--- src/rtl/cpu_pkg.sv ---
// cpu_pkg: shared datapath widths, reset vector and the fetch queue entry type
package cpu_pkg;
  localparam int XLEN = 32;
  localparam int INST_W = 32;
  localparam logic [XLEN-1:0] RESET_VECTOR = 32'h0;
  typedef struct packed {
    logic [INST_W-1:0] inst;
    logic [XLEN-1:0] pc;
  } fetch_entry_t;
endpackage

--- src/rtl/fq_fifo.sv ---
// fq_fifo: in-order fetch entry storage with push/pop, flush to empty and head read-out
module fq_fifo import cpu_pkg::*; #(
  parameter int DEPTH = 4,
  localparam int CW = $clog2(DEPTH + 1)
) (
  input  logic         clk,
  input  logic         rst_n,
  input  logic         flush,
  input  logic         push,
  input  fetch_entry_t push_entry,
  input  logic         pop,
  output logic [CW-1:0] count,
  output fetch_entry_t head
);
  localparam int PW = $clog2(DEPTH);
  fetch_entry_t mem [DEPTH];
  logic [PW-1:0] rd_ptr, wr_ptr;
  assign head = mem[rd_ptr];
  always_ff @(posedge clk or negedge rst_n)
    if (!rst_n) begin
      rd_ptr <= '0;
      wr_ptr <= '0;
      count <= '0;
      for (int i = 0; i < DEPTH; i++) mem[i] <= '0;
    end else if (flush) begin
      rd_ptr <= '0;
      wr_ptr <= '0;
      count <= '0;
    end else begin
      if (push) begin
        mem[wr_ptr] <= push_entry;
        wr_ptr <= wr_ptr + PW'(1);
      end
      if (pop) rd_ptr <= rd_ptr + PW'(1);
      count <= count + CW'(push) - CW'(pop);
    end
endmodule

--- src/rtl/fetch_queue.sv ---
// fetch_queue: sequential PC fetch with credit-limited memory requests, in-order
// instruction queue to decode, and redirect flush that drops stale in-flight words
module fetch_queue import cpu_pkg::*; #(
  parameter int DEPTH = 4,
  parameter logic [XLEN-1:0] RESET_PC = RESET_VECTOR
) (
  input  logic              clk,
  input  logic              rst_n,
  output logic              imem_req_valid,
  input  logic              imem_req_ready,
  output logic [XLEN-1:0]   imem_req_addr,
  input  logic              imem_rsp_valid,
  input  logic [INST_W-1:0] imem_rsp_data,
  input  logic              redirect_valid,
  input  logic [XLEN-1:0]   redirect_pc,
  output logic              inst_valid,
  input  logic              inst_ready,
  output logic [INST_W-1:0] inst,
  output logic [XLEN-1:0]   inst_pc,
  output logic [XLEN-1:0]   inst_pc_plus4
);
  localparam int CW = $clog2(DEPTH + 1);
  localparam logic [CW:0] LIMIT = (CW + 1)'(DEPTH);
  logic [XLEN-1:0] fetch_pc, rsp_pc, target;
  logic [CW-1:0] count, outstanding, outstanding_nxt, drop_cnt;
  logic req_fire, push, pop, nonempty;
  fetch_entry_t head, push_entry;
  assign target = {redirect_pc[XLEN-1:2], 2'b00};
  assign nonempty = count != '0;
  // buffered words plus words in flight never exceed the queue capacity
  assign imem_req_valid = rst_n && !redirect_valid && ({1'b0, count} + {1'b0, outstanding} < LIMIT);
  assign imem_req_addr = fetch_pc;
  assign req_fire = imem_req_valid && imem_req_ready;
  assign push = imem_rsp_valid && drop_cnt == '0 && !redirect_valid;
  assign push_entry = '{inst: imem_rsp_data, pc: rsp_pc};
  assign inst_valid = nonempty && !redirect_valid;
  assign pop = inst_valid && inst_ready;
  assign inst = nonempty ? head.inst : '0;
  assign inst_pc = nonempty ? head.pc : '0;
  assign inst_pc_plus4 = nonempty ? head.pc + 32'd4 : '0;
  assign outstanding_nxt = outstanding + CW'(req_fire) - CW'(imem_rsp_valid);
  always_ff @(posedge clk or negedge rst_n)
    if (!rst_n) begin
      fetch_pc <= RESET_PC;
      rsp_pc <= RESET_PC;
      outstanding <= '0;
      drop_cnt <= '0;
    end else begin
      outstanding <= outstanding_nxt;
      if (redirect_valid) begin
        fetch_pc <= target;
        rsp_pc <= target;
        drop_cnt <= outstanding_nxt;
      end else begin
        if (req_fire) fetch_pc <= fetch_pc + 32'd4;
        if (push) rsp_pc <= rsp_pc + 32'd4;
        if (imem_rsp_valid && drop_cnt != '0) drop_cnt <= drop_cnt - CW'(1);
      end
    end
  always_ff @(posedge clk)
    if (rst_n)
      assert ({1'b0, count} + {1'b0, outstanding} <= LIMIT && drop_cnt <= outstanding &&
              !(imem_rsp_valid && outstanding == '0));
  fq_fifo #(.DEPTH(DEPTH)) u_fifo (
    .clk(clk),
    .rst_n(rst_n),
    .flush(redirect_valid),
    .push(push),
    .push_entry(push_entry),
    .pop(pop),
    .count(count),
    .head(head)
  );
endmodule

--- config.mk ---
export PLATFORM = ihp-sg13g2
export DESIGN_NAME = fetch_queue
export DESIGN_NICKNAME = d
export VERILOG_FILES = /design/src/rtl/cpu_pkg.sv /design/src/rtl/fq_fifo.sv /design/src/rtl/fetch_queue.sv
export SDC_FILE = /design/constraint.sdc
export NUM_CORES = 1
export LEC_CHECK = 0
export ABC_AREA = 1
export BUFFER_PORTS_ARGS = -buffer_cell sg13g2_buf_2
export CORE_MARGIN = 20
export CORE_UTILIZATION = 53
export DETAILED_ROUTE_END_ITERATION = 6
export GPL_TIMING_DRIVEN = 0
export PLACE_DENSITY_LB_ADDON = 0.15
export SYNTH_ARGS = -nofsm -noshare
export SYNTH_HDL_FRONTEND = slang
export SYNTH_SLANG_ARGS = --single-unit
--- constraint.sdc ---
create_clock -name clk -period 2.09 [get_ports clk]
set_input_delay 0.209 -clock clk [delete_from_list [all_inputs] [get_ports clk]]
set_output_delay 0.209 -clock clk [all_outputs]
set_load 0.005 [all_outputs]
==> results of run 1 <==
[critical path, delay by kind of cell, from the launching register on]
| family | cells | cell delay, ns |
|---|---|---|
| DFF | 1 | 0.22 |
| buffers and inverters | 7 | 0.74 |
| AOI/OAI and AO/OA | 2 | 0.17 |
| and+or+nand+nor | 12 | 1.26 |
[logic make-up after synthesis]
| family | synth area share (%) |
|---|---|
| AO/OA/AOI/OAI | 17.1 |
| XOR/XNOR | 1.23 |
| buffers and inverters | 6.98 |
| flip-flops | 53.4 |
| other | 0.0246 |
| AND/OR/NAND/NOR | 21.2 |
[synth_stat cells, drive strengths merged]
| library cell | n | share of area (%) |
|---|---|---|
| nand2 | 370 | 9.1 |
| a22oi | 43 | 1.6 |
| a221oi | 1 | 0.049 |
| nor4 | 1 | 0.037 |
| and2 | 12 | 0.37 |
| inv | 183 | 3.4 |
| xnor2 | 19 | 0.94 |
| xor2 | 6 | 0.30 |
| nand2b | 72 | 2.2 |
| nand3 | 102 | 3.1 |
| buf | 141 | 3.6 |
| nor3 | 40 | 1.6 |
| nand4 | 14 | 0.52 |
| nand3b | 5 | 0.22 |
| a21oi | 195 | 6.0 |
| or2 | 1 | 0.031 |
| nor2 | 145 | 3.6 |
| tielo | 1 | 0.025 |
| a21o | 7 | 0.30 |
| dfrbpq | 321 | 53 |
| o21ai | 298 | 9.2 |
| nor2b | 12 | 0.38 |
| or3 | 1 | 0.043 |
[routing by layer]
layer / wire, um / track usage [%]
Metal5: 55 / 0
Metal4: 5030 / 1.15
Metal3: 33500 / 20.0
Metal2: 40500 / 33.8
[timing repair]
action | 4_1_cts | 5_1_grt
endpoints found under the setup margin | 337 | 277
pin swaps | 119 | 60
setup buffers | 185 | 28
gates resized for setup | 251 | 85
[per-stage QoR]
stage,util (%),cells
final,69.9,2560
after global routing,69.9,2560
after CTS,69.5,2574
after detailed placement,60.1,2362
after global placement,57.7,2185
after floorplan,-,1995
[registers in the layout, summed over array words and instances, names as in the netlist]
signal         cells
rsp_pc            30
outstanding        3
u_fifo.wr_ptr      2
u_fifo.count       3
u_fifo.mem       248
drop_cnt           3
u_fifo.rd_ptr      2
imem_req_addr     30
[final timing paths]
check | start | end | depth (start not counted) | slack, ns
setup / recovery | u_fifo.rd_ptr[0] | inst_pc_plus4[29] | 21 | -0.82
hold / removal | redirect_pc[9] | rsp_pc[9] | 3 | 0.09
setup reg to reg | imem_req_addr[2] | imem_req_addr[31] | 17 | -0.17
hold reg to reg | u_fifo.mem[184] | u_fifo.mem[184] | 2 | 0.29
max in group asynchronous | rst_n | u_fifo.mem[3] | 5 | 0.96
min in group asynchronous | rst_n | u_fifo.count[0] | 1 | 0.22
[report_power, final]
part | total, mW | switching, mW | internal (mW)
logic | 8.72 | 4.81 | 3.92
clock network | 5.57 | 1.86 | 3.70
registers | 10.6 | 0.488 | 10.1
total | 24.9 | 7.16 | 17.7
[final cells by class]
class | instances | area share, %
Sequential cell | 321 | 41.5
Multi-Input combinational cell | 1344 | 31.7
Timing Repair Buffer | 509 | 13.5
Clock buffer | 58 | 6.42
Buffer | 138 | 3.97
Inverter | 183 | 2.71
Tie cell | 6 | 0.115
Clock inverter | 1 | 0.0143
==> flow_summary.json, run 1 <==
{
  "die_area_um2": 76000,
  "dp_hpwl_um": 58400,
  "route.vias.total": 16547,
  "status": "complete, but fails checks",
  "tightest_slew_ns": 0.338,
  "first_global_vias": 16609,
  "mostFrequentLayoutCells": "nand2_1 (341), buf_1 (323), dfrbpq_1 (312), o21ai_1 (298), buf_2 (252)",
  "fillerInstances": 2546,
  "rsz0062_at_grt": "yes",
  "ys_ff_latch": 321,
  "end_kind": "primary output",
  "start_kind": "flip-flop",
  "peakVddDrop_mv": 15.3,
  "multiInputGateArea_um2": 12000,
  "hold_violations": 0,
  "drv_fanout": 0,
  "numCtsBuffers": 50,
  "postSynthCellCount": 1990,
  "io_pins": 200,
  "p_leak_nw": 1300,
  "clk_pin_slew_worst_paths_ns": 0.03,
  "dr.first_iter.drc_count": 1085,
  "grt_pass1_wl_um": 120000,
  "core_area_um2": 54200,
  "cts_root_buf": "buf_8",
  "area_growth_pct": 28.8,
  "slew_headroom_pct": 86.5,
  "ys_types": 29,
  "drive_gt1_share_pct": 19.6,
  "postLayoutCellArea_um2": 37900,
  "io_buffers": 190,
  "final_common_cell": "nand2_1",
  "max_cap_viol_count": 0,
  "ant_nets": 0,
  "dieHeight_um": 276,
  "overflow": 0,
  "yosys_warnings": 1,
  "antenna_found_initial": 0,
  "cts_sinks": 321,
  "wirelength_um": 79000,
  "routabilityCongestion": 0.541,
  "total_power_mw": 24.9,
  "nWellTaps": 0,
  "critPathMaxStageDelay_ns": 0.22,
  "critical_path.max_fanout": 7,
  "post-place-ws_ns": -1.91,
  "syn_area_um2": 29400,
  "nets": 2623,
  "vias_per_cell": 6.46,
  "start_util_pct": 54.3,
  "worst_ep_required_time_ns": 1.88,
  "first_pass_iters": 5,
  "syn_area_per_cell_um2": 14.8,
  "crit_chain": "buf_8 > buf_16 > nand2_2 > nand3_1 > nand2_2 > nor2_2 > nand4_1 > buf_2 > nor3_2 > nand4_1 > nor3_2 > nand4_1 > buf_4 > nor3_2 > nand4_1 > buf_2 > nor3_2 > buf_2 > o21ai_1 > a21oi_1 > buf_2",
  "register_area_um2": 15700,
  "dieWidth_um": 276,
  "final_max_slew_viol_count": 0,
  "violations": "negative setup slack",
  "crit_arrival_ns": 2.70,
  "yosysSeqAreaShare_pct": 53.4,
  "cts-hold-fix-buffers": 0,
  "hold_class": "in2reg",
  "dpl-instance-area_um2": 32600,
  "grt_max_degree": 9,
  "finalCriticalPeriod_ns": 2.91,
  "cellPowerDensity_nw_per_um2": 656,
  "insertion_delay_ns": 0.32,
  "layout_worst_path_cycle_share_pct": 139,
  "drc": 0,
  "fin_worst_skew_ns": 0.00973,
  "finalSetupTns_ns": -22.83,
  "crit_type": "reg2out",
  "cts_tree": "built",
  "worst_path_max_delay_cell": "dfrbpq_2",
  "fmax_ghz": 0.344,
  "whs_ns": 0.0910,
  "routedWlPerCell_um": 30.9,
  "insertedDiodeCount": 0,
  "setup_violations": 67,
  "clockBufferDepth": 3,
  "htree_num_levels": 3,
  "rows": 61,
  "setup_ws_ns": -0.818,
  "grt_usage_pct": 13.3
}
Power figures use the tool's default switching activity.
==> inputs of run 2 (changes only) <==
--- a/config.mk
+++ b/config.mk
@@ -7,7 +7,7 @@
 export LEC_CHECK = 0
 export ABC_AREA = 1
 export BUFFER_PORTS_ARGS = -buffer_cell sg13g2_buf_2
-export CORE_MARGIN = 20
+export CORE_MARGIN = 22
 export CORE_UTILIZATION = 53
 export DETAILED_ROUTE_END_ITERATION = 6
 export GPL_TIMING_DRIVEN = 0
==> run 2 against run 1 <==
Effect of this change:
- the run still ends with negative setup slack unresolved
- cell count increased by 2.3%
- register-to-register slack worse by 0.05 ns
- critical endpoint is now inst_pc_plus4[28]
- power up 4.8%
- cell area grew 3.0%
- largest cell class unchanged
- non-clock buffer count up 58
- hold slack got worse by 0.012 ns
- combinational power is 13% higher
- worst setup slack lost 0.11 ns
- critical path depth rose by 3
- critical path type unchanged
- first-iteration DRC count rose by 13%
- clock-buffer cell count did not move
- highest routed layer unchanged
- fmax is 3.6% lower
==> flow_summary.json, run 2 (same netlist as run 1, synthesis figures left out) <==
{
  "hold_violations": 0,
  "dieHeight_um": 280,
  "numCtsBuffers": 50,
  "stdcell_count": 2618,
  "clk_pin_slew_worst_paths_ns": 0.03,
  "cts_sinks": 321,
  "critPathMaxStageDelay_ns": 0.21,
  "insertedDiodeCount": 0,
  "drive_gt1_share_pct": 21.2,
  "register_area_um2": 15700,
  "start_kind": "flip-flop",
  "final_max_slew_viol_count": 0,
  "nets": 2681,
  "fin_util_pct": 70.9,
  "peakVddDrop_mv": 11.8,
  "dp.cells": 2362,
  "antenna_found_initial": 0,
  "fillerInstances": 2485,
  "core_area_um2": 55100,
  "crit_type": "reg2out",
  "crit_arrival_ns": 2.81,
  "area_growth_pct": 32.7,
  "cellPowerDensity_nw_per_um2": 668,
  "drc": 0,
  "violations": "negative setup slack",
  "setup_ws_ns": -0.928,
  "io_buffers": 190,
  "fmax_ghz": 0.331,
  "status": "complete, but fails checks",
  "dieWidth_um": 280,
  "first_pass_iters": 5,
  "routabilityCongestion": 0.533,
  "ant_nets": 0,
  "vias_per_cell": 6.53,
  "setup_violations": 76,
  "insertion_delay_ns": 0.32,
  "largest_register": "u_fifo.mem",
  "hold_class": "in2reg",
  "r2r_slack_ns": -0.22,
  "dr.first_iter.drc_count": 1226,
  "tightest_slew_ns": 0.331,
  "cp_num_buf_inv": 13,
  "grt_pass1_wl_um": 121000,
  "start_util_pct": 53.4,
  "mostFrequentLayoutCells": "buf_1 (353), nand2_1 (335), dfrbpq_1 (313), o21ai_1 (298), buf_2 (262)",
  "cts_root_buf": "buf_8",
  "dpl-instance-area_um2": 32600,
  "cts-hold-fix-buffers": 0,
  "final_common_cell": "buf_1",
  "io_pins": 200,
  "drv_fanout": 0,
  "multiInputGateArea_um2": 12200,
  "worst_ep_required_time_ns": 1.88,
  "worst_path_max_delay_cell": "dfrbpq_2",
  "grt_usage_pct": 13.4,
  "nWellTaps": 0,
  "first_global_vias": 16761,
  "die_area_um2": 78200,
  "crit_chain": "buf_8 > buf_16 > buf_16 > buf_16 > buf_16 > buf_16 > o21ai_1 > nand2_2 > buf_2 > inv_4 > nand4_1 > buf_2 > nor3_2 > nand4_1 > buf_1 > nor3_2 > nand4_1 > buf_2 > buf_1 > nand2b_2 > nor2_2 > nor2b_1 > nor3_2 > buf_2",
  "max_cap_viol_count": 0,
  "fin_worst_skew_ns": 0.00597,
  "clockBufferDepth": 3,
  "rows": 62,
  "end_kind": "primary output",
  "dp_hpwl_um": 59000,
  "wirelength_um": 83500,
  "path_delay_family": "buffers and inverters",
  "post-place-ws_ns": -1.53,
  "p_leak_nw": 1320,
  "rsz0062_at_grt": "yes",
  "htree_num_levels": 3,
  "overflow": 0,
  "postLayoutCellArea_um2": 39100,
  "crit_path_frequent_cell": "buf_16",
  "cts_tree": "built",
  "critical_path.max_fanout": 8,
  "largest_reg_flops": 248,
  "layout_worst_path_cycle_share_pct": 144,
  "route.vias.total": 17095,
  "routedWlPerCell_um": 31.9,
  "grt_max_degree": 9,
  "slew_headroom_pct": 86.8,
  "finalCriticalPeriod_ns": 3.02
}
[run 2: worst min-delay path: stages]
cell	delay [ns]
buf_2	0.06
nand2_1	0.05
nand2_1	0.05
[run 2: path summary, 6_finish.rpt]
check	startpoint	endpoint	depth (start not counted)
max	u_fifo.rd_ptr[0]	inst_pc_plus4[28]	24
min	redirect_pc[9]	rsp_pc[9]	3
max reg2reg	imem_req_addr[4]	imem_req_addr[30]	19
min reg2reg	u_fifo.mem[72]	u_fifo.mem[72]	2
max in group asynchronous	rst_n	rsp_pc[19]	5
min in group asynchronous	rst_n	outstanding[1]	3
[run 2: area by class of cell]
cell class	instances	area share [%]
Buffer	136	3.73
Clock buffer	58	6.23
Clock inverter	1	0.0139
Inverter	183	2.66
Multi-Input combinational cell	1344	31.1
Sequential cell	321	40.3
Tie cell	6	0.111
Timing Repair Buffer	569	15.8
[run 2: report_power, final]
group	internal, mW	switching, mW
registers	10.1	0.497
logic	4.57	5.29
clock network	3.70	1.92
[run 2: what timing repair did]
action	4_1_cts	5_1_grt
endpoints found under the setup margin	336	271
gates cloned	0	0
pin swaps	108	77
gates resized for setup	300	126
setup buffers	184	103
[run 2: through the flow]
step / hold slack [ns] / TNS, ns / total power [mW]
after global placement: 0.275 / -865.04 / 17.0
after floorplan: 0.266 / -1.41 / 14.2
after global routing: 0.0533 / -46.83 / 27.1
after CTS: 0.0427 / -35.74 / 25.2
after detailed placement: 0.279 / -142.65 / 17.4
final: 0.0790 / -34.91 / 26.1
[run 2: per-layer routing]
layer	vias to the layer above	part of all wire (%)	wire, um	track usage [%]
Metal5	-	0.30	250	0.0841
Metal1	8073	-	-	-
Metal4	21	8.9	7430	1.73
Metal3	938	43	35500	20.3
Metal2	8063	48	40300	32.9
==> inputs of run 3 (changes only) <==
--- a/config.mk
+++ b/config.mk
@@ -8,7 +8,8 @@
 export ABC_AREA = 1
 export BUFFER_PORTS_ARGS = -buffer_cell sg13g2_buf_2
 export CORE_MARGIN = 22
-export CORE_UTILIZATION = 53
+export CORE_UTILIZATION = 54
+export CTS_BUF_LIST = sg13g2_buf_2 sg13g2_buf_4 sg13g2_buf_8
 export DETAILED_ROUTE_END_ITERATION = 6
 export GPL_TIMING_DRIVEN = 0
 export PLACE_DENSITY_LB_ADDON = 0.15
==> run 3 against run 2 <==
Effect of this change:
- the run still ends with negative setup slack unresolved
- cell area decreased by 5.0%
- hold slack improved by 0.021 ns
- sequential power about the same
- via count decreased by 4.2%
- highest routed layer unchanged
- power decreased by 10%
- worst setup slack got worse by 0.016 ns
- largest cell class unchanged
- die area decreased by 1.6%
- cell count decreased by 2.0%
- non-clock buffer count decreased by 53
==> flow_summary.json, run 3 (same netlist as run 1, synthesis figures left out) <==
{
  "status": "complete, but fails checks",
  "violations": "negative setup slack",
  "overflow": 0,
  "routedWlPerCell_um": 30.9,
  "core_area_um2": 53800,
  "io_buffers": 190,
  "max_cap_viol_count": 0,
  "layout_worst_path_cycle_share_pct": 145,
  "start_kind": "flip-flop",
  "clk_pin_slew_worst_paths_ns": 0.03,
  "dieWidth_um": 278,
  "final_max_slew_viol_count": 0,
  "postLayoutCellArea_um2": 37100,
  "peakVddDrop_mv": 21.6,
  "cts_root_buf": "buf_8",
  "drc": 0,
  "post-place-ws_ns": -1.50,
  "ant_nets": 0,
  "wirelength_um": 79200,
  "mostFrequentLayoutCells": "nand2_1 (341), buf_1 (319), dfrbpq_1 (314), o21ai_1 (298), buf_2 (251)",
  "die_area_um2": 77000,
  "grt_usage_pct": 13.1,
  "start_util_pct": 54.7,
  "fin_util_pct": 69.0,
  "io_pins": 200,
  "crit_chain": "buf_8 > inv_8 > buf_16 > buf_16 > nand3_1 > and2_2 > nand4_1 > buf_4 > nor3_2 > nand4_1 > buf_2 > nor3_2 > nand4_1 > nor3_2 > nand4_1 > buf_2 > buf_1 > nand2b_1 > nor2_2 > nor2b_2 > nor3_2 > buf_2",
  "p_leak_nw": 1300,
  "rows": 61,
  "final_common_cell": "nand2_1",
  "clockBufferDepth": 3,
  "drv_fanout": 0,
  "crit_type": "reg2out",
  "critPathMaxStageDelay_ns": 0.22,
  "finalCriticalPeriod_ns": 3.03,
  "worst_path_max_delay_cell": "nand4_1",
  "insertion_delay_ns": 0.30,
  "fmax_ghz": 0.330,
  "largest_reg_flops": 248,
  "nWellTaps": 0,
  "dpl-instance-area_um2": 32600,
  "nets": 2628,
  "rsz0062_at_grt": "yes",
  "cts-hold-fix-buffers": 0,
  "hold_class": "in2reg",
  "cts_sinks": 321,
  "whs_path_depth": 3,
  "grt_max_degree": 9,
  "r2r_cells": 18,
  "antenna_found_initial": 0,
  "numCtsBuffers": 50,
  "fin_worst_skew_ns": 0.00999,
  "dieHeight_um": 278,
  "htree_num_levels": 3,
  "vias_per_cell": 6.38,
  "r2r_slack_ns": -0.23,
  "worst_ep_required_time_ns": 1.88,
  "cp_num_buf_inv": 9,
  "first_pass_iters": 5,
  "slew_headroom_pct": 88.0,
  "crit_arrival_ns": 2.82,
  "area_growth_pct": 26.1,
  "setup_violations": 71,
  "route.vias.total": 16376,
  "setup_ws_ns": -0.943,
  "grt_pass1_wl_um": 118000,
  "largest_register": "u_fifo.mem",
  "first_global_vias": 16413,
  "routabilityCongestion": 0.555,
  "hold_violations": 0,
  "end_kind": "primary output",
  "dr.first_iter.drc_count": 1058,
  "finalSetupTns_ns": -22.96,
  "cts_tree": "built",
  "path_depth": 22,
  "critical_path.max_fanout": 5,
  "drive_gt1_share_pct": 20.0,
  "insertedDiodeCount": 0,
  "cellPowerDensity_nw_per_um2": 629,
  "dp_hpwl_um": 58700,
  "path_delay_family": "simple AND/OR/NAND/NOR gates",
  "tightest_slew_ns": 0.302
}
run 3: layer usage:
layer / global-route usage [%] / up-vias / part of all wire, % / wire (um)
Metal5: 0 / - / 0.12 / 92
Metal2: 32.0 / 7703 / 49 / 38600
Metal3: 20.3 / 689 / 43 / 34300
Metal4: 1.39 / 8 / 7.8 / 6200
Metal1: - / 7976 / - / -
run 3: tightest hold or removal path, cell delays in order:
cell,delay [ns]
buf_2,0.06
nand2_1,0.05
nand2_1,0.05
run 3: report_power, final:
group / internal [mW] / switching, mW
combinational: 4.17 / 4.96
clock: 2.02 / 1.62
sequential: 10.1 / 0.496
run 3: final cells by class:
cell class                 instances  area [um2]
sequential                       321       15700
inverter                         183        1030
buffer                           139        1670
timing repair buffer             513        5220
tie                                6        43.5
clock inverter                     2        23.6
clock buffer                      57        1340
multi-input combinational       1344       12000
fill                            2568       16700
run 3: worst paths after layout:
path | from | end
max in group asynchronous | rst_n | rsp_pc[25]
worst max register to register | imem_req_addr[4] | imem_req_addr[31]
worst min register to register | u_fifo.mem[167] | u_fifo.mem[167]
worst min-delay path | redirect_pc[9] | rsp_pc[9]
min in group asynchronous | rst_n | imem_req_addr[4]
worst max-delay path | u_fifo.rd_ptr[1] | inst_pc_plus4[28]
run 3: repair_timing:
| action | CTS | global route |
|---|---|---|
| setup endpoints to repair | 318 | 272 |
| gates resized for setup | 262 | 95 |
| setup buffers | 166 | 41 |
| pin swaps | 120 | 67 |
run 3: through the flow:
stage	hold WS, ns	std cells	total power [mW]
global route	0.0686	2565	24.3
floorplan	0.266	1995	14.2
global placement	0.275	2185	17.0
CTS	0.0772	2562	22.8
detailed placement	0.280	2363	17.4
finish	0.100	2565	23.4
